`src/rtl/seg_display_pkg.sv`:
```
// Shared types and constants for the seven-segment scan controller and its helpers.
package seg_display_pkg;

  localparam int DIGIT_W = 3;
  localparam logic [6:0] SEG_BLANK = 7'b1111111;

  typedef enum logic [1:0] {
    OFF   = 2'd0,
    BLANK = 2'd1,
    SHOW  = 2'd2
  } scan_state_t;

endpackage

```
`src/rtl/scan_slot_timer.sv`:
```
// Slot counter and digit index for the scan; emits end-of-blank, end-of-slot and end-of-frame strobes.
module scan_slot_timer #(
  parameter int NUM_DIGITS   = 4,
  parameter int REFRESH_DIV  = 50000,
  parameter int BLANK_CYCLES = 500,
  parameter int IDX_W        = 2
) (
  input  logic             clk,
  input  logic             rst_n,
  input  logic             clear,
  output logic [IDX_W-1:0] idx,
  output logic             blank_end,
  output logic             slot_end,
  output logic             frame_end
);

  localparam int CNT_W = $clog2(REFRESH_DIV);

  logic [CNT_W-1:0] cnt;

  assign blank_end = !clear && (cnt == CNT_W'(BLANK_CYCLES - 1));
  assign slot_end  = !clear && (cnt == CNT_W'(REFRESH_DIV - 1));
  assign frame_end = slot_end && (idx == IDX_W'(NUM_DIGITS - 1));

  // Clearing holds both the counter and the index at zero, so a restart always begins at digit 0.
  always_ff @(posedge clk or negedge rst_n) begin
    if (!rst_n) begin
      cnt <= '0;
      idx <= '0;
    end else if (clear) begin
      cnt <= '0;
      idx <= '0;
    end else if (slot_end) begin
      cnt <= '0;
      idx <= frame_end ? '0 : idx + IDX_W'(1);
    end else begin
      cnt <= cnt + CNT_W'(1);
    end
  end

endmodule

```
`src/rtl/seven_segment_decoder.sv`:
```
// 3-bit digit code to active-low segment pattern {g,f,e,d,c,b,a}.
module seven_segment_decoder
  import seg_display_pkg::*;
(
  input  logic [DIGIT_W-1:0] code,
  output logic [6:0]         seg_n
);

  always_comb begin
    seg_n = SEG_BLANK;
    case (code)
      3'd0:    seg_n = 7'b1000000;
      3'd1:    seg_n = 7'b1111001;
      3'd2:    seg_n = 7'b0100100;
      3'd3:    seg_n = 7'b0110000;
      3'd4:    seg_n = 7'b0011001;
      3'd5:    seg_n = 7'b0010010;
      3'd6:    seg_n = 7'b0000010;
      3'd7:    seg_n = 7'b1111000;
      default: seg_n = SEG_BLANK;
    endcase
  end

endmodule

```
`src/rtl/seven_segment_scan_ctrl.sv`:
```
// Multiplexed scan controller: frame buffer with tear-free commit, blank-then-show slots, registered strobes.
module seven_segment_scan_ctrl
  import seg_display_pkg::*;
#(
  parameter int NUM_DIGITS   = 4,
  parameter int REFRESH_DIV  = 50000,
  parameter int BLANK_CYCLES = 500
) (
  input  logic                          clk,
  input  logic                          rst_n,
  input  logic                          enable,
  input  logic [NUM_DIGITS-1:0]         digit_en,
  input  logic                          load_valid,
  input  logic [DIGIT_W*NUM_DIGITS-1:0] load_data,
  output logic                          load_ready,
  output logic [NUM_DIGITS-1:0]         an_n,
  output logic [6:0]                    seg_n,
  output logic                          frame_tick
);

  localparam int IDX_W = (NUM_DIGITS > 1) ? $clog2(NUM_DIGITS) : 1;
  localparam int BUF_W = DIGIT_W * NUM_DIGITS;
  localparam logic [NUM_DIGITS-1:0] AN_LSB = {{(NUM_DIGITS-1){1'b0}}, 1'b1};

  scan_state_t state, state_d;
  logic [IDX_W-1:0]   idx;
  logic               clear, blank_end, slot_end, frame_end;
  logic [BUF_W-1:0]   active, pending;
  logic               pend_full;
  logic [DIGIT_W-1:0] cur_code;
  logic [6:0]         cur_seg;
  logic               lit;

  assign clear = !enable || (state == OFF);

  scan_slot_timer #(
    .NUM_DIGITS  (NUM_DIGITS),
    .REFRESH_DIV (REFRESH_DIV),
    .BLANK_CYCLES(BLANK_CYCLES),
    .IDX_W       (IDX_W)
  ) u_timer (
    .clk      (clk),
    .rst_n    (rst_n),
    .clear    (clear),
    .idx      (idx),
    .blank_end(blank_end),
    .slot_end (slot_end),
    .frame_end(frame_end)
  );

  always_ff @(posedge clk or negedge rst_n) begin
    if (!rst_n) state <= OFF;
    else        state <= state_d;
  end

  always_comb begin
    state_d = state;
    if (!enable) begin
      state_d = OFF;
    end else begin
      case (state)
        OFF:     state_d = BLANK;
        BLANK:   if (blank_end) state_d = SHOW;
        SHOW:    if (slot_end)  state_d = BLANK;
        default: state_d = OFF;
      endcase
    end
  end

  // Valid/ready: a transfer happens on any edge where load_valid && load_ready; load_ready is simply
  // "pending buffer empty". Commit needs a full buffer and capture an empty one, so the two never collide.
  always_ff @(posedge clk or negedge rst_n) begin
    if (!rst_n) begin
      active    <= '0;
      pending   <= '0;
      pend_full <= 1'b0;
    end else if (pend_full && (state == OFF || frame_end)) begin
      active    <= pending;
      pend_full <= 1'b0;
    end else if (!pend_full && load_valid) begin
      pending   <= load_data;
      pend_full <= 1'b1;
    end
  end

  assign load_ready = !pend_full;

  assign cur_code = active[idx*DIGIT_W +: DIGIT_W];

  seven_segment_decoder u_dec (
    .code (cur_code),
    .seg_n(cur_seg)
  );

  // enable gates the strobes directly so the display goes dark one cycle after enable drops.
  assign lit = enable && (state == SHOW) && digit_en[idx];

  always_ff @(posedge clk or negedge rst_n) begin
    if (!rst_n) begin
      an_n       <= '1;
      seg_n      <= SEG_BLANK;
      frame_tick <= 1'b0;
    end else begin
      an_n       <= lit ? ~(AN_LSB << idx) : '1;
      seg_n      <= lit ? cur_seg : SEG_BLANK;
      frame_tick <= frame_end;
    end
  end

endmodule

```
`config.mk`:
```
export PLATFORM = asap7
export DESIGN_NAME = seven_segment_scan_ctrl
export DESIGN_NICKNAME = d
export VERILOG_FILES = /design/src/rtl/seg_display_pkg.sv /design/src/rtl/scan_slot_timer.sv /design/src/rtl/seven_segment_decoder.sv /design/src/rtl/seven_segment_scan_ctrl.sv
export SDC_FILE = /design/constraint.sdc
export NUM_CORES = 1
export LEC_CHECK = 0
export ABC_AREA = 1
export BUFFER_PORTS_ARGS = -buffer_cell BUFx2_ASAP7_75t_R
export CORE_UTILIZATION = 51
export CORNER = TC
export DETAILED_ROUTE_END_ITERATION = 8
export GPL_TIMING_DRIVEN = 0
export PLACE_DENSITY = 0.72
export SYNTH_ARGS = -nofsm -noshare
export SYNTH_HDL_FRONTEND = slang
export SYNTH_SLANG_ARGS = --single-unit
```
`constraint.sdc`:
```
# times in ps, capacitances in fF
create_clock -name clk -period 570 [get_ports clk]
set_clock_uncertainty 20 [all_clocks]
set_input_delay 57 -clock clk [delete_from_list [all_inputs] [get_ports clk]]
set_output_delay 57 -clock clk [all_outputs]
set_load 5 [all_outputs]
```
`asap7_excerpts/config.mk`:
```
# Some lines of asap7/config.mk
# The design's config.mk overrides what is set with ?=.
export DONT_USE_CELLS          = *x1p*_ASAP7* *xp*_ASAP7*
export DONT_USE_CELLS          += SDF* ICG*
export MIN_ROUTING_LAYER       ?= M2
export MIN_CLK_ROUTING_LAYER   ?= M4
export MAX_ROUTING_LAYER       ?= M7
```
`asap7_excerpts/tech.lef`:
```
# Some lines of asap7/lef/asap7_tech_1x_201209.lef
LAYER M2
  TYPE ROUTING ;
  DIRECTION HORIZONTAL ;
  WIDTH 0.018 ;
  PITCH 0.045 0.036 ;
END M2
LAYER M3
  TYPE ROUTING ;
  DIRECTION VERTICAL ;
  PITCH 0.036 ;
  WIDTH 0.018 ;
END M3
LAYER M4
  TYPE ROUTING ;
  DIRECTION HORIZONTAL ;
  PITCH 0.048 ;
  WIDTH 0.024 ;
END M4
LAYER M5
  TYPE ROUTING ;
  DIRECTION VERTICAL ;
  PITCH 0.048 ;
  WIDTH 0.024 ;
END M5
LAYER M6
  TYPE ROUTING ;
  DIRECTION HORIZONTAL ;
  PITCH 0.064 ;
  WIDTH 0.032 ;
END M6
LAYER M7
  TYPE ROUTING ;
  DIRECTION VERTICAL ;
  PITCH 0.064 ;
  WIDTH 0.032 ;
  TYPE ROUTING ;
  DIRECTION VERTICAL ;
END M7
# Some lines of asap7/lef/asap7sc7p5t_28_R_1x_220121a.lef
SITE asap7sc7p5t
  CLASS CORE ;
  SIZE 0.054 BY 0.270 ;
END asap7sc7p5t
```
`asap7_excerpts/setRC.tcl`:
```
# Some lines of asap7/setRC.tcl
# Resistance in kohm and capacitance in fF, per um of wire. Final timing uses extracted values instead.
set_layer_rc -layer M2 -resistance 4.62311E-02 -capacitance 1.84542E-01
set_layer_rc -layer M3 -resistance 3.63251E-02 -capacitance 1.53955E-01
set_layer_rc -layer M4 -resistance 2.03083E-02 -capacitance 1.89434E-01
set_layer_rc -layer M5 -resistance 1.93005E-02 -capacitance 1.71593E-01
set_layer_rc -layer M6 -resistance 1.18619E-02 -capacitance 1.76146E-01
set_layer_rc -layer M7 -resistance 1.25311E-02 -capacitance 1.47030E-01
set_wire_rc -signal -resistance 3.23151E-02 -capacitance 1.73323E-01
set_wire_rc -clock -resistance 5.13971E-02 -capacitance 1.44549E-01
```
`asap7_excerpts/cells.lib`:
```
/* An excerpt, not the whole library; the values are those that the flow read. It holds, for a
   selection of cell families, the type with the most total area after synthesis (run 1). It also
   covers part of the worst setup path after synthesis (run 1). Delay tables are given for some arcs
   of that path, cut to the rows and columns near its slews and loads. Where several tables fit an
   arc's edges, the slowest sets its delay; tables that set no delay on this path are left out. All
   files have the units and conditions of the first. Everything else is left out. */
/* asap7/lib/NLDM/asap7sc7p5t_AO_RVT_TT_nldm_211120.lib.gz */
library (asap7sc7p5t_AO_RVT_TT_nldm_211120) {
  delay_model : table_lookup;
  capacitive_load_unit (1,ff);
  leakage_power_unit : "1pW";
  time_unit : "1ps";
  voltage_unit : "1V";
  nom_temperature : 25;
  nom_voltage : 0.7;
  operating_conditions (PVT_0P7V_25C) {
    process : 1;
    temperature : 25;
    voltage : 0.7;
  }
  lu_table_template (delay_template_7x7_x1) {
    variable_1 : input_net_transition;
    variable_2 : total_output_net_capacitance;
  }
  cell (AOI21x1_ASAP7_75t_R) {
    area : 0.11664;
    pin (Y) {
      direction : output;
      function : "(!A1 * !B) + (!A2 * !B)";
      timing () {
        related_pin : "B";
        timing_sense : negative_unate;
        timing_type : combinational;
        when : "(A1 * !A2)";
        cell_rise (delay_template_7x7_x1) {
          index_1 ("10, 20");
          index_2 ("0.36, 0.72");
          values ( \
            "10.3047, 11.7541", \
            "13.0771, 14.8806" \
          );
        }
      }
    }
    pin (A1) {
      direction : input;
      capacitance : 1.11252;
    }
    pin (A2) {
      direction : input;
      capacitance : 0.963289;
    }
    pin (B) {
      direction : input;
      capacitance : 1.13437;
    }
  }
}
/* asap7/lib/NLDM/asap7sc7p5t_INVBUF_RVT_TT_nldm_220122.lib.gz */
library (asap7sc7p5t_INVBUF_RVT_TT_nldm_211120) {
  lu_table_template (delay_template_7x7_x1) {
    variable_1 : input_net_transition;
    variable_2 : total_output_net_capacitance;
  }
  cell (INVx2_ASAP7_75t_R) {
    area : 0.05832;
    pin (Y) {
      direction : output;
      function : "!A";
      timing () {
        related_pin : "A";
        timing_sense : negative_unate;
        timing_type : combinational;
        cell_rise (delay_template_7x7_x1) {
          index_1 ("10, 20, 40");
          index_2 ("2.88, 5.76");
          values ( \
            "11.1874, 16.9408", \
            "14.8192, 20.7805", \
            "20.0835, 27.8112" \
          );
        }
      }
    }
    pin (A) {
      direction : input;
      capacitance : 1.19281;
    }
  }
}
/* asap7/lib/NLDM/asap7sc7p5t_OA_RVT_TT_nldm_211120.lib.gz */
library (asap7sc7p5t_OA_RVT_TT_nldm_211120) {
  cell (OAI21x1_ASAP7_75t_R) {
    area : 0.11664;
    leakage_power () {
      value : 140.085;
    }
    pin (Y) {
      direction : output;
      function : "(!A1 * !A2) + (!B)";
    }
    pin (A1) {
      direction : input;
      capacitance : 1.1124;
    }
    pin (A2) {
      direction : input;
      capacitance : 0.952497;
    }
    pin (B) {
      direction : input;
      capacitance : 1.25069;
    }
  }
}
/* asap7/lib/NLDM/asap7sc7p5t_SEQ_RVT_TT_nldm_220123.lib */
library (asap7sc7p5t_SEQ_RVT_TT_nldm_220123) {
  lu_table_template (delay_template_7x7) {
    variable_1 : input_net_transition;
    variable_2 : total_output_net_capacitance;
  }
  cell (DFFASRHQNx1_ASAP7_75t_R) {
    area : 0.37908;
    leakage_power () {
      value : 288.555;
    }
    pin (QN) {
      direction : output;
      function : "IQN";
      timing () {
        related_pin : "CLK";
        timing_sense : non_unate;
        timing_type : rising_edge;
        cell_fall (delay_template_7x7) {
          index_1 ("5, 10");
          index_2 ("1.44, 2.88, 5.76");
          values ( \
            "58.133, 67.2161, 80.6453", \
            "59.8579, 68.9454, 82.3745" \
          );
        }
      }
    }
    pin (CLK) {
      direction : input;
      capacitance : 0.462899;
    }
    pin (D) {
      direction : input;
      capacitance : 0.561679;
    }
    pin (RESETN) {
      direction : input;
      capacitance : 0.73979;
    }
    pin (SETN) {
      direction : input;
      capacitance : 1.07945;
    }
    ff (IQN,IQNN) {
      clear : "!SETN";
      clocked_on : "CLK";
      next_state : "!D";
      preset : "!RESETN";
    }
  }
}
/* asap7/lib/NLDM/asap7sc7p5t_SIMPLE_RVT_TT_nldm_211120.lib.gz */
library (asap7sc7p5t_SIMPLE_RVT_TT_nldm_211120) {
  lu_table_template (delay_template_7x7_x1) {
    variable_1 : input_net_transition;
    variable_2 : total_output_net_capacitance;
  }
  cell (NAND2x1_ASAP7_75t_R) {
    area : 0.08748;
    leakage_power () {
      value : 91.2355;
    }
    pin (Y) {
      direction : output;
      function : "(!A) + (!B)";
      timing () {
        related_pin : "B";
        timing_sense : negative_unate;
        timing_type : combinational;
        cell_rise (delay_template_7x7_x1) {
          index_1 ("20, 40, 80");
          index_2 ("0.72, 1.44, 2.88");
          values ( \
            "13.3084, 16.7799, 22.6515", \
            "17.7759, 22.5123, 29.8862", \
            "24.1527, 30.6965, 40.686" \
          );
        }
        cell_fall (delay_template_7x7_x1) {
          index_1 ("20, 40");
          index_2 ("0.72, 1.44, 2.88, 5.76");
          values ( \
            "10.2158, 13.1088, 17.7457, 25.9856", \
            "12.9037, 16.8992, 23.1671, 32.7547" \
          );
        }
      }
    }
    pin (A) {
      direction : input;
      capacitance : 0.990183;
    }
    pin (B) {
      direction : input;
      capacitance : 0.990331;
    }
  }
  cell (NAND3x2_ASAP7_75t_R) {
    area : 0.2916;
    pin (Y) {
      direction : output;
      function : "(!A) + (!B) + (!C)";
      timing () {
        related_pin : "A";
        timing_sense : negative_unate;
        timing_type : combinational;
        cell_rise (delay_template_7x7_x1) {
          index_1 ("20, 40");
          index_2 ("2.88, 5.76");
          values ( \
            "18.3944, 24.4955", \
            "24.3837, 31.6093" \
          );
        }
      }
    }
    pin (A) {
      direction : input;
      capacitance : 2.64384;
    }
    pin (B) {
      direction : input;
      capacitance : 2.58437;
    }
    pin (C) {
      direction : input;
      capacitance : 2.38467;
    }
  }
  cell (NOR2x1_ASAP7_75t_R) {
    area : 0.08748;
    pin (Y) {
      direction : output;
      function : "(!A * !B)";
      timing () {
        related_pin : "B";
        timing_sense : negative_unate;
        timing_type : combinational;
        cell_fall (delay_template_7x7_x1) {
          index_1 ("10, 20, 40, 80");
          index_2 ("0.72, 1.44, 2.88");
          values ( \
            "9.06089, 11.5417, 16.4448", \
            "11.6821, 14.8341, 19.867", \
            "15.2783, 19.5744, 26.2043", \
            "20.1884, 25.9605, 35.1044" \
          );
        }
      }
    }
    pin (A) {
      direction : input;
      capacitance : 1.00136;
    }
    pin (B) {
      direction : input;
      capacitance : 1.01718;
    }
  }
}
```
After elaboration in Yosys (flattened, before gate mapping) --
Memories as Yosys holds them, arrays and structs flattened. Index checks and enable logic that the tools add are counted.
Storage, ports and cells: flip-flop bits (word level) 57, ROM bits 56, bits of input ports 20, output and inout bits 13, memories kept 1
Operators by class: add/sub/neg operators 2, $mul 1, order comparisons 1, equal/unequal tests 7, shift operators 2, mux-type cells 15, bitwise logic cells 2, reduce and logical (&&, ||, !) cells 17
Memory list:
- (no name shown) | depth 8, bits a word 7, read ports 1, clocked after memory_dff 0, write ports 0, line seven_segment_decoder.sv:11 | case (code)
Operators by type and width (number):
- 2-to-1 mux 16 bit | 2
- adder 16 x 1 -> 16 bit, second input constant | 1
- equality test 16 bit, second input constant | 1
- equality test 16 x 9 -> 1 bit, second input constant | 1
- 2-to-1 mux 2 bit | 6
- indexed part select 12 x 5 -> 3 bit | 1
- logical AND 1 bit | 7
- 2-to-1 mux 7 bit | 1
- one-hot mux 2 bit (3 select lines) | 1
- equality test 2 bit, second input constant | 2
- multiplier 2 x 2 -> 4 bit, second input constant | 1
- 2-to-1 mux 4 bit | 1
- inverter 4 bit | 1
- AND reduction 2 bit | 2
- nonzero test 2 bit | 2
- left shift 1 x 2 -> 4 bit, first input constant | 1
- zero test 1 bit | 3
- less-than comparator 2 x 3 -> 1 bit, second input constant | 1
- 2-to-1 mux 1 bit | 3
- inequality test 3 x 2 -> 1 bit, second input constant | 1
- inequality test 3 bit, second input constant | 1
- adder 2 x 1 -> 2 bit, second input constant | 1
- binary-select mux 1 bit (select 2 bit) | 1
- equality test 2 x 1 -> 1 bit, second input constant | 1
- other kinds (3) | 4

Logic depth before layout (Yosys ltp) --
Gate-level depths: netlist (run 1).
depth after elaboration 9, gate-level depth with buffers 10, gate-level depth less buffers 9

Cells and area by module --
Synthesis (run 1) repeated with hierarchy kept, for this count alone.
Second synthesis, totals: cells, all modules 351, area, all modules 49.237 µm²
By module, submodules not included:
- seven_segment_scan_ctrl | times used 1, cells each 186, area an instance 28.314 µm², sequential area each 14.784 µm²
- scan_slot_timer | times used 1, cells each 148, area an instance 19.246 µm², sequential area each 6.823 µm²
- seven_segment_decoder | times used 1, cells each 17, area an instance 1.677 µm², sequential area each 0.000 µm²

Worst setup path before layout (run 1) --
Ideal clock, no wire load.
path type flip-flop to flip-flop, from register u_timer.cnt[7], to register u_timer.cnt[14], arrival 244.0 ps, required time 523.9 ps, slack 279.9 ps, cell stages (with the launch flop) 10, buffers on the path 0, clock period less this slack 290.1 ps, cells stage by stage DFFASRHQNx1 -> INVx1 -> NOR2x1 -> NAND2x1 -> NOR2x1 -> NAND3x2 -> NAND2x1 -> INVx2 -> NAND2x1 -> AOI21x1
On the way: cells in the longest elaborated chain, start to end 4, elaborated cells between the ends (all ways) 5, classes of those cells add/sub: 1; eq/ne: 1; mux: 2; reduce/logical: 1
RTL lines:
- start: declaration | line scan_slot_timer.sv:19 | logic [CNT_W-1:0] cnt;
- start signal: assignment | line scan_slot_timer.sv:37 | cnt <= cnt + CNT_W'(1);
- parallel branches: the longest is 2 deep, another holds adder 16 x 1 -> 16 bit
- 2-to-1 mux 16 bit (*) | line scan_slot_timer.sv:33 | end else if (slot_end) begin
- 2-to-1 mux 16 bit (*) | line scan_slot_timer.sv:30 | end else if (clear) begin
Mark *: on every way between the ends. A chain may end at the register's enable or synchronous reset.

Worst setup path in the final report (run 1) --
from register u_timer.cnt[0], to register u_timer.cnt[13]
Same word-level chain as after synthesis.

Cells and area after synthesis (run 1), for the excerpt's cell types --
Instances and area:
- DFFASRHQNx1 | number 57, total area 21.608 µm²
- NAND2x1 | number 41, total area 3.587 µm²
- OAI21x1 | number 22, total area 2.566 µm²
- NOR2x1 | number 29, total area 2.537 µm²
- AOI21x1 | number 9, total area 1.050 µm²
- INVx2 | number 5, total area 0.292 µm²
- NAND3x2 | number 1, total area 0.292 µm²
- other types (24) | number 160, total area 14.172 µm²
- all cells | number 324, total area 46.102 µm²

Cell delays on the worst setup path before layout (run 1) --
Ideal clock, no wire load.
Start of the path: path type flip-flop to flip-flop, launch clock arrival 0.0 ps
Arc by arc:
- DFFASRHQNx1 | pins CLK -> QN, edge in and out rise -> fall, input transition 0.0 ps, load 4.46 fF, arc delay 72.8 ps
- INVx1 | pins A -> Y, edge in and out fall -> rise, input transition 48.2 ps, load 2.01 fF, arc delay 25.4 ps
- NOR2x1 | pins B -> Y, edge in and out rise -> fall, input transition 29.6 ps, load 0.99 fF, arc delay 14.8 ps
- NAND2x1 | pins B -> Y, edge in and out fall -> rise, input transition 20.4 ps, load 1.02 fF, arc delay 14.8 ps
- NOR2x1 | pins B -> Y, edge in and out rise -> fall, input transition 18.3 ps, load 2.64 fF, arc delay 18.5 ps
- NAND3x2 | pins A -> Y, edge in and out fall -> rise, input transition 26.0 ps, load 4.94 fF, arc delay 24.8 ps
- NAND2x1 | pins B -> Y, edge in and out rise -> fall, input transition 35.3 ps, load 4.33 fF, arc delay 26.6 ps
- INVx2 | pins A -> Y, edge in and out fall -> rise, input transition 34.5 ps, load 3.86 fF, arc delay 21.1 ps
- NAND2x1 | pins B -> Y, edge in and out rise -> fall, input transition 24.9 ps, load 1.13 fF, arc delay 12.7 ps
- AOI21x1 | pins B -> Y, edge in and out fall -> rise, input transition 14.6 ps, load 0.56 fF, arc delay 12.5 ps
End of the path: arrival 244.0 ps, required time 523.9 ps, slack 279.9 ps

==> results of run 1 <==
## stage by stage
step,util [%],instance area (sq um),cells
5_1_grt,63.7,55.3,507
4_1_cts,63.7,55.3,507
3_5_place_dp,60.9,52.9,480
2_1_floorplan,-,48.6,380
6_report,63.7,55.3,507
3_3_place_gp,60.9,52.9,480
## sequential cells by signal (all words and copies together) (netlist names)
register / flops
state: 2
u_timer.idx: 2
active: 12
an_n: 4
pend_full: 1
frame_tick: 1
pending: 12
seg_n: 7
u_timer.cnt: 16
## kinds of logic (layout without fill, tap and decap cells)
family | Yosys count | in the layout | synth area share (%)
flops | 57 | 57 | 46.9
simple gates | 130 | 130 | 29.1
buf+inv | 75 | 134 | 9.20
xor+xnor | 2 | 2 | 0.696
other cells | 1 | 57 | 0.0949
compound gates | 59 | 59 | 14.0
## routing by layer
| metal | share of wire (%) | routed length (microns) | track usage, % | vias up |
|---|---|---|---|---|
| M2 | 42 | 286 | 16.2 | 1545 |
| M4 | 8.9 | 60 | 2.78 | 16 |
| M7 | 0 | 0 | 0 | - |
| M5 | 2.4 | 16 | 2.01 | 0 |
| M6 | 0 | 0 | 0 | 0 |
| M1 | - | - | - | 1173 |
| M3 | 46 | 311 | 12.3 | 125 |
## worst max-delay path: stages (launching register included)
cell and delay, ps:
DFFASRHQNx1 81, NOR2x2 27, NAND2x2 29, INVx3 13, NAND2x2 24, NOR2x2 21, NAND2x2 24, INVx2 10
NAND2x1 14, AND3x2 30
## layout make-up
| class | count | area (sq um) | share of cell area (%) |
|---|---|---|---|
| multi-input combinational | 191 | 20.2 | 36.5 |
| clock inverter | 1 | 0.0729 | 0.132 |
| clock buffer | 14 | 1.49 | 2.69 |
| buffer | 11 | 1.30 | 2.35 |
| sequential | 57 | 21.6 | 39.1 |
| inverter | 64 | 2.95 | 5.33 |
| tap | 68 | 1.98 | 3.59 |
| timing repair buffer | 44 | 3.21 | 5.80 |
| tie | 57 | 2.49 | 4.51 |
## how the worst min path moves through the flow
stage | startpoint | end | slack [ps] | cells past startpoint
2_1_floorplan | rst_n | an_n[0]$_DFF_PN1_ | 10 | 0
3_3_place_gp | active[11]$_DFFE_PN0P_ | active[11]$_DFFE_PN0P_ | 48 | 3
4_1_cts | load_data[9] | pending[9]$_DFFE_PN0P_ | 7 | 3
3_5_place_dp | active[11]$_DFFE_PN0P_ | active[11]$_DFFE_PN0P_ | 49 | 3
5_1_grt | load_data[9] | pending[9]$_DFFE_PN0P_ | 2 | 3
6_report | load_data[8] | pending[8]$_DFFE_PN0P_ | 9 | 3
## placed cells by master (no fill, tap or decap), types with 2 or more instances in the layout
cell type	Yosys	routed
AOI22x1	4	4
TIEHIx1	1	57
NOR3x1	2	2
AOI21x1	9	9
BUFx10	0	2
BUFx2	5	59
NOR2x1	29	29
BUFx6f	4	4
XOR2x2	2	2
NOR2x2	6	6
DFFASRHQNx1	57	57
NAND2x2	3	3
INVx1	57	57
OR3x1	5	5
AND3x1	14	14
INVx3	1	2
AO21x1	17	17
OA21x2	5	5
AND2x2	9	9
NAND2x1	41	41
BUFx8	0	2
OAI21x1	22	22
AO22x1	2	2
OR4x1	2	2
NAND3x1	15	15
INVx2	5	5
## where the power goes
part           leakage [nW]  internal [mW]  total (mW)  switching (mW)
combinational          25.1         0.0678       0.181           0.113
clock                  1.85         0.0444      0.0862          0.0419
sequential             9.49          0.136       0.154          0.0174
total                  36.4          0.248       0.420           0.172
## repair_timing
item,4_1_cts,5_1_grt
endpoints found under the setup margin,0,0
hold buffers,12,0
hold endpoints to repair,12,0
==> results.md, run 1 <==
* Worst path arrival time at ~340 ps
* Synth Cell Area at about 46 sq um
* Initial DRC count at 52
* DR WL/cell at 1.33 microns
* Worst reg2reg endpoint: u_timer.cnt[13]$_DFF_PN0_
* Period minus WS final at roughly 320 ps
* Clock buffer count from CTS at 9
* Fin worst setup slack at ~250 ps
* Synth Warn # at 1
* Post-Syn Area per Cell at roughly 0.14 sq um
* Min-delay worst type: in2reg
* All-layer global routing usage at roughly 6.7%
* Synth cell count leaders: 57 x DFFASRHQNx1, 57 x INVx1, 41 x NAND2x1, 29 x NOR2x1, 22 x OAI21x1
* Clock-pin slew on the worst setup and hold paths at about 31 ps
* Synth Instances at roughly 320
* First-pass DRT Iterations at 4
* Die height at roughly 12 microns
* Setup total negative slack at 0 ps
* Yosys top cell by area: DFFASRHQNx1
* Lkg Pwr at around 36 nW
* Share of the synthesized area in the top cell type at 46.9%
* Vias in the first global route at ~2700
* Final ANT Viol Nets at 0
* Async SR Flop Fraction at 100%
* Core Rows at 34
* Data required, critical path at a little under 600 ps
* Port bufs at 32
* Pin count of the biggest net entering global routing at 58
* Final Setup Violations at 0
* CP endpoint: u_timer.cnt[13]$_DFF_PN0_
* Worst relative slew slack at approximately a fifth
* Clock Tree Buf Depth at 2
* Worst skew pair latency at around 60 ps
* Crit-path max FO at 6
* First-pass GRT wire length at ~1200 microns
* Critical R2R Launch: u_timer.cnt[0]$_DFF_PN0_
* Worst R2R Setup Slack at 253 ps
* Worst slew pin tran at 254 ps
* Initial Util at 53.1%
* Post-CTS setup buffer count at 0
* Number of fillers in the final layout at about 500
* Smallest hold slack at just over 9 ps
* # nets final at roughly 460
* Share of layout cells above drive strength 1 at around a quarter
* Core Area at just under 90 sq um
* Final Hold Fails at 0
* DRC Markers at 0
* Synth Flop Type: DFFASRHQNx1
* Final period util at about 56%
* Die span in x at around 12 microns
* CTS tree: done
* Die area at roughly 130 sq um
* RD Place Congestion at between 0.5 and 0.6
* CP endpoint kind: flop
* Resized Gates After CTS at 0
* Type of origin of the critical path: flop
* Antenna cells at 0
* Num ports at 33
* Vias at 2859
* Max Slew Vio Count at 0
* RSZ-0062 raised after global routing: no
* Crit path kind: reg2reg
* Synth top area cells: DFFASRHQNx1 47%, NAND2x1 7.8%, OAI21x1 5.6%
* Max Cap Viol at 0
* Register-to-Register Path Depth at 9
* PwrDens at 7600 nW/um^2
* Status: complete, no violations
* Routed vias/inst at ~5.6
* CTS root buffer: BUFx2
* Unique masters post-synth at 31
* Post-DP HPWL at 504 microns
* Total power at 0.420 mW
* Place WS at between 200 and 300 ps
* GRT overflow at 0
* Worst ir drop on vdd at 2310 uV
* Fmax at around 3.2 GHz
* Worst setup path startpoint: u_timer.cnt[0]$_DFF_PN0_
* Post-Route WL at approximately 680 microns
* Sequential-to-total area share from yosys stat at between 40% and 50%
* H-tree Lvls at 3
* Sink Count at 57
* Flops & latches, synth at 57
* Layout overhead on the synthesized area at 20.0%
(Power assumes the default switching activity.)
==> run 2: changes to the inputs <==
Settings changed: PLACE_DENSITY 0.72 to 0.75.
Clock period 570 ps to 275 ps, I/O delays scaled along.
==> run 2 against run 1 <==
The run now ends with setup timing unresolved. Non-clock buffer count is 70 higher. Sequential share of layout area shrank 4.2 points. Worst setup slack lost 260 ps. Critical path depth grew 1. Combinational power increased to 2.5 times the previous value. Utilization up 7.7 points. Count of clock-buffer cells in the layout is 1 lower. Total power up 130%. Critical path type unchanged. Critical endpoint is now active[8]$_DFFE_PN0P_. Largest cell class unchanged. Highest routed layer unchanged.
==> results.md, run 2 (same netlist as run 1, synthesis figures left out) <==
* Port bufs at 32 (unchanged)
* Post-DP HPWL at 525 microns (+4.3%)
* First-pass GRT wire length at 1380 microns (+17%)
* Share of layout cells above drive strength 1 at 37.1% (+13 points)
* Worst Path Buf+Inv at 3 (+1)
* First-pass DRT Iterations at 4 (unchanged)
* Clock-pin slew on the worst setup and hold paths at 30 ps (about the same)
* RD Place Congestion at 0.532 (+0.89%)
* Sink Count at 57 (unchanged)
* Commonest non-fill, non-tap cell in the layout: BUFx2
* Worst skew pair latency at 62 ps (about the same)
* Sequence of cells on the critical path: BUFx3 -> INVx4 -> NAND2x2 -> NOR2x1 -> NAND2x1 -> NOR3x1 -> AOI21x1 -> BUFx3 -> OAI21x1 -> NAND2x1
* Crit-path max FO at 5 (-1)
* Core Area at 86.8 sq um (unchanged)
* Vias in the first global route at 3106 (+17%)
* Final Setup Violations at 15 (+15)
* Number of fillers in the final layout at 440 (-12%)
* Vias at 3178 (+11%)
* GRT overflow at 0 (unchanged)
* Delay-heaviest family, CP: simple AND/OR/NAND/NOR gates
* DR WL/cell at 1.38 microns (+3.8%)
* Lkg Pwr at 48.1 nW (+32%)
* Status: finished with violations
* All-layer global routing usage at 7.83% (+1.1 points)
* Top reg by flops: u_timer.cnt
* Antenna cells at 0 (unchanged)
* Failing checks: setup timing
* Core Rows at 34 (unchanged)
* Pin count of the biggest net entering global routing at 58 (unchanged)
* Final Hold Fails at 0 (unchanged)
* CP peak stage delay at 68 ps (-12 ps)
* Regs by FF count: u_timer.cnt x16, active x12, pending x12
* Num ports at 33 (unchanged)
* Final ANT Viol Nets at 0 (unchanged)
* Routed vias/inst at 5.50 (-2.5%)
* Post-Route WL at 799 microns (+18%)
* Die height at 11.5 microns (unchanged)
* PwrDens at 15500 nW/um^2 (+100%)
* Period minus WS final at 282 ps (-35.0 ps)
* CP endpoint kind: flop
* Worst slew pin tran at 268 ps (+14.1 ps)
* Multi-input logic area at 20.7 sq um (+2.5%)
* DRC Markers at 0 (unchanged)
* Util after Layout at 71.4% (+7.7 points)
* Die area at 132 sq um (unchanged)
* Die span in x at 11.5 microns (unchanged)
* Worst ir drop on vdd at 5300 uV (+130%)
* Clock Tree Buf Depth at 2 (unchanged)
* Data required, critical path at 298 ps (-294 ps)
* Commonest cells after routing, fill and taps aside: 86 x BUFx2, 57 x DFFASRHQNx1, 57 x TIEHIx1, 53 x INVx1, 38 x BUFx3
* CTS tree: done
* Initial DRC count at 59 (+13%)
* Final period util at 103% (+47 points)
* Worst path arrival time at 306 ps (-34 ps)
* Initial Util at 53.1% (unchanged)
* Fin worst setup slack at -7.12 ps (-260 ps)
* # nets final at 525 (+15%)
* Fmax at 3.54 GHz (+12%)
* Max FFs per register at 16 (unchanged)
* Slowest-stage cell, CP: DFFASRHQNx1
* CTS root buffer: BUFx2
* Clock buffer count from CTS at 9 (unchanged)
* Crit path kind: reg2reg
* Worst relative slew slack at 16.2% (-4.4 points)
* RSZ-0062 raised after global routing: yes
* Type of origin of the critical path: flop
* Max Slew Vio Count at 0 (unchanged)
* Layout overhead on the synthesized area at 34.4%
* H-tree Lvls at 3 (unchanged)
* Setup total negative slack at -68.5 ps (-68.5 ps)
* Max Cap Viol at 0 (unchanged)
* FF+latch area at 21.6 sq um (unchanged)
* Min-delay worst type: in2reg
-- run 2: cell types whose count changed in the layout (fill, tap and decap cells not counted), sizes merged --
cell,change
INV,+2
BUF,+69
-- run 2: tightest hold or removal path: stages --
cell    delay, ps
BUFx2          15
BUFx2          20
AND2x2         20
OA21x2         22
-- run 2: cell type report --
class	instances	share of cell area [%]
flip-flops and latches	57	34.9
tie cells	57	4.02
multi-input cells	191	33.4
inverters	64	4.92
clock inverters	3	0.376
well taps	68	3.20
repair buffers	114	14.8
clock buffers	13	2.28
plain buffers	11	2.14
-- run 2: final timing paths --
check                                         start                endpoint  slack [ps]  depth (start not counted)
min in group asynchronous                     rst_n  pending[8]$_DFFE_PN0P_           7                          2
hold reg to reg               active[9]$_DFFE_PN0P_   active[9]$_DFFE_PN0P_          47                          3
hold / removal                               enable    state[0]$_DFFE_PN0P_           5                          4
setup reg to reg           u_timer.cnt[9]$_DFF_PN0_   active[8]$_DFFE_PN0P_          -7                         10
max in group asynchronous                     rst_n       an_n[3]$_DFF_PN1_         109                          2
setup / recovery           u_timer.cnt[9]$_DFF_PN0_   active[8]$_DFFE_PN0P_          -7                         10
-- run 2: report_power, final --
part	internal [mW]	total, mW	switching, mW
sequential	0.282	0.318	0.0355
combinational	0.196	0.456	0.260
clock	0.0916	0.184	0.0928
total	0.570	0.958	0.388
-- run 2: layer usage --
layer  GRT usage, %  wire length [microns]
M2             17.7                    308
M3             15.5                    402
M4             2.54                     66
M5             2.75                     21
M6                0                      0
M7                0                      0
-- run 2: what timing repair did --
| action | 4_1_cts | 5_1_grt |
|---|---|---|
| pin swaps | 10 | 20 |
| endpoints found under the setup margin | 26 | 29 |
| setup buffers | 25 | 15 |
| gates cloned | 1 | 1 |
| hold buffers | 40 | 0 |
| resized for setup | 7 | 12 |
| hold endpoints to repair | 23 | 0 |
-- run 2: through the flow --
stage | total power, mW | instances | setup WS, ps | hold WS, ps | instance area (sq um)
after floorplan | 0.655 | 380 | -12.7 | -19.2 | 48.6
after CTS | 0.942 | 562 | -5.74 | 2.63 | 60.2
after global routing | 0.996 | 578 | -17.4 | 1.67 | 62.0
final | 0.958 | 578 | -7.12 | 4.90 | 62.0
after global placement | 0.696 | 480 | -29.2 | 32.0 | 53.0
after detailed placement | 0.702 | 480 | -33.2 | 32.3 | 53.0
==> run 3: changes to the inputs <==
Settings changed: PLACE_DENSITY 0.75 to 0.74, SYNTH_HIERARCHICAL set to 1, SYNTH_MINIMUM_KEEP_SIZE set to 0.
==> run 3 against run 2 <==
The run still ends with setup timing unresolved. Clock power is 17% lower. Synthesized area grew 6.8%. Worst setup slack got worse by 37 ps. Total power up 0.40%. Critical path depth grew 2. Maximum frequency decreased by 12%. Utilization decreased by 2.5 points. Die area rose by 5.6%. Design area up 5.6%. Routed wire length increased by 4.5%. Count of clock-buffer cells in the layout down 2.
==> results.md, run 3 <==
* Core Area at 95.0 sq um (+9.5%)
* Clock-pin slew on the worst setup and hold paths at 32 ps (+2 ps)
* Vias at 3403 (+7.1%)
* First-pass GRT wire length at 1470 microns (+6.9%)
* Routed vias/inst at 5.60 (+1.8%)
* DR WL/cell at 1.37 microns (-0.65%)
* Num ports at 33 (unchanged)
* Regs by FF count: u_timer/cnt x16, active x12, pending x12
* Flop pwr share at 33.9% (+0.7 points)
* Switching Share at 41.7% (+1.2 points)
* Synth Warn # at 34 (+33)
* Synth cell count leaders: 59 x INVx1, 57 x DFFASRHQNx1, 48 x NOR2x1, 32 x OAI21x1, 30 x NAND2x1
* Core Rows at 36 (+5.9%)
* Total power at 0.962 mW (+0.40%)
* Setup total negative slack at -619 ps (-551 ps)
* Min-delay worst type: in2reg
* Max Slew Vio Count at 0 (unchanged)
* Die height at 11.8 microns (+2.8%)
* Slowest-stage cell, CP: DFFASRHQNx1
* Worst skew pair latency at 63 ps (about the same)
* Combinational cell fraction of total power at 50.3% (+2.7 points)
* Worst Path Buf+Inv at 3 (unchanged)
* CP peak stage delay at 74 ps (+6 ps)
* Crit path kind: reg2reg
* Crit-path max FO at 5 (unchanged)
* # placed instances at 510 (+6.3%)
* Worst setup path startpoint: u_timer/cnt[7]$_DFF_PN0_
* Layout overhead on the synthesized area at 33.0%
* M4 wire len at 76 microns (+15%)
* Top reg by flops: u_timer/cnt
* Die span in x at 11.8 microns (+2.8%)
* Failing checks: setup timing
* First-pass DRT Iterations at 3 (-1)
* Placed cell area at 56.6 sq um (+6.9%)
* Most frequent cell after synthesis: INVx1
* Unique masters post-synth at 29 (-6.5%)
* H-tree Lvls at 3 (unchanged)
* Worst relative slew slack at 15.1% (-1.2 points)
* Lkg Pwr at 53.2 nW (+11%)
* Non-Filler Instances at 608 (+5.2%)
* Share of layout cells above drive strength 1 at 40.7% (+3.6 points)
* Register-to-Register Path Depth at 12 (+2)
* WHS Path Cells at 5 (+1)
* # nets final at 552 (+5.1%)
* Clock Tree Buf Depth at 2 (unchanged)
* Commonest cells after routing, fill and taps aside: 85 x BUFx2, 57 x DFFASRHQNx1, 57 x TIEHIx1, 48 x INVx1, 43 x NOR2x1
* Sequence of cells on the critical path: INVx2 -> NOR2x1 -> NAND2x1 -> NOR2x1 -> NAND2x2 -> NOR2x2 -> AND2x4 -> INVx2 -> OA21x2 -> BUFx6f -> OAI21x1 -> OAI21x1
* CP endpoint kind: flop
* DRC Markers at 0 (unchanged)
* Fin worst setup slack at -44.1 ps (-37.0 ps)
* Final period util at 116% (+13 points)
* Period minus WS final at 319 ps (+37.0 ps)
* Post-Route WL at 835 microns (+4.5%)
* Synth Flop Type: DFFASRHQNx1
* Fmax at 3.13 GHz (-12%)
* Initial Util at 51.8% (-1.3 points)
* CTS tree: done
* Vias in the first global route at 3317 (+6.8%)
* Post-Syn Area per Cell at 0.140 sq um (-1.4%)
* Clk pwr share at 15.8% (-3.5 points)
* Final Setup Violations at 20 (+5)
* RD Place Congestion at 0.525 (-1.3%)
* Critical R2R Launch: u_timer/cnt[7]$_DFF_PN0_
* CP endpoint: active[6]$_DFFE_PN0P_
* Post-DP HPWL at 558 microns (+6.2%)
* Synth Cell Area at 49.2 sq um (+6.8%)
* Final Hold Fails at 0 (unchanged)
* PwrDens at 14700 nW/um^2 (-4.9%)
* Int Pwr at 0.561 mW (-1.6%)
* P_sw at 0.401 mW (+3.3%)
* Yosys top cell by area: DFFASRHQNx1
* Flops & latches, synth at 57 (unchanged)
* Sink Count at 57 (unchanged)
* Max FFs per register at 16 (unchanged)
* M3 WL at 415 microns (+3.2%)
* Synth top area cells: DFFASRHQNx1 44%, NOR2x1 8.5%, OAI21x1 7.6%
* Antenna cells at 0 (unchanged)
* M2 Routed Length at 321 microns (+4.2%)
* Commonest non-fill, non-tap cell in the layout: BUFx2
* Type of origin of the critical path: flop
* Port bufs at 32 (unchanged)
* All-layer global routing usage at 8.20% (+0.37 points)
* CTS root buffer: BUFx2
* Die area at 140 sq um (+5.6%)
* Clock buffer count from CTS at 9 (unchanged)
* RSZ-0062 raised after global routing: yes
* Worst path arrival time at 341 ps (+36 ps)
* Final ANT Viol Nets at 0 (unchanged)
* Worst reg2reg endpoint: active[6]$_DFFE_PN0P_
* Max Cap Viol at 0 (unchanged)
* Pin count of the biggest net entering global routing at 58 (unchanged)
* GRT overflow at 0 (unchanged)
* Async SR Flop Fraction at 100% (unchanged)
* Worst slew pin tran at 272 ps (+3.69 ps)
* Data required, critical path at 297 ps (about the same)
* Synth Instances at 351 (+8.3%)
* Delay-heaviest family, CP: simple AND/OR/NAND/NOR gates
* Share of the synthesized area in the top cell type at 43.9% (-3.0 points)
* CP Depth at 12 (+2)
* Status: finished with violations
* Sequential-to-total area share from yosys stat at 43.9% (-3.0 points)
* Worst R2R Setup Slack at -44 ps (-37 ps)
* Final instance area at 65.5 sq um (+5.6%)
* Worst ir drop on vdd at 5270 uV (-0.52%)
* Initial DRC count at 80 (+36%)
[run 3: logic make-up (layout without fill, tap and decap cells)]
logic type                 count (synthesis)  count (layout)  share of synthesized area, %
and+or+nand+nor                          132             132                          27.5
AOI/OAI and AO/OA                         75              75                          16.7
xor gates and xnor gates                   3               3                         0.977
adders and majority gates                  1               1                         0.267
buffers and inverters                     81             211                          10.5
DFF                                       57              57                          43.9
other                                      2              57                         0.178
[run 3: worst min path at each step]
stage                                         to    startpoint  slack (ps)
final                     pending[2]$_DFFE_PN0P_    load_valid           5
after global routing      pending[3]$_DFFE_PN0P_    load_valid           2
after CTS                   state[1]$_DFFE_PN0P_        enable         0.6
after detailed placement  pending[0]$_DFFE_PN0P_  load_data[0]          32
after global placement    pending[9]$_DFFE_PN0P_  load_data[9]          32
after floorplan                an_n[0]$_DFF_PN1_         rst_n         -19
[run 3: power groups by stage]
stage	Sequential [mW]	Combinational, mW	Clock, mW
final	0.326	0.484	0.152
after floorplan	0.335	0.349	0
after global routing	0.329	0.508	0.162
after detailed placement	0.336	0.392	0
after global placement	0.336	0.388	0
after CTS	0.326	0.480	0.153
[run 3: per-layer routing]
layer  part of all wire (%)  global-route usage [%]  vias to the layer above
M3                       50                    16.6                      149
M6                        0                       0                        0
M2                       38                    18.5                     1859
M7                        0                       0                        -
M4                      9.1                    2.27                       19
M5                      2.6                    2.92                        0
M1                        -                       -                     1376
[run 3: worst register-to-register path: stages (launching register included)]
cell and delay, ps:
DFFASRHQNx1 74, INVx2 18, NOR2x1 13, NAND2x1 12, NOR2x1 18, NAND2x2 21
NOR2x2 13, AND2x4 21, INVx2 6, OA21x2 32, BUFx6f 27, OAI21x1 13
OAI21x1 10
[run 3: cell type report]
cell class | instances | area [sq um]
Buffer | 13 | 2.07
Clock buffer | 11 | 0.933
Clock inverter | 4 | 0.335
Fill cell | 499 | 29.5
Inverter | 68 | 3.50
Multi-Input combinational cell | 211 | 23.2
Sequential cell | 57 | 21.6
Tap cell | 72 | 2.10
Tie cell | 57 | 2.49
Timing Repair Buffer | 115 | 9.23
[run 3: timing repair]
item | CTS | global route
endpoints found under the hold margin | 18 | 1
setup endpoints to repair | 22 | 26
setup buffers | 34 | 4
pin swaps | 16 | 11
hold buffers | 42 | 1
cloned | 2 | 0
gates resized for setup | 21 | 4
[run 3: through the flow]
step           hold WS, ps  setup WS, ps  utilization (%)
6_report              4.75         -44.1             68.9
5_1_grt               1.62         -52.8             68.9
4_1_cts              0.602         -44.6             68.3
3_5_place_dp          32.3         -75.4             59.6
3_3_place_gp          31.9         -72.6             59.6
2_1_floorplan        -19.2         -52.8                -
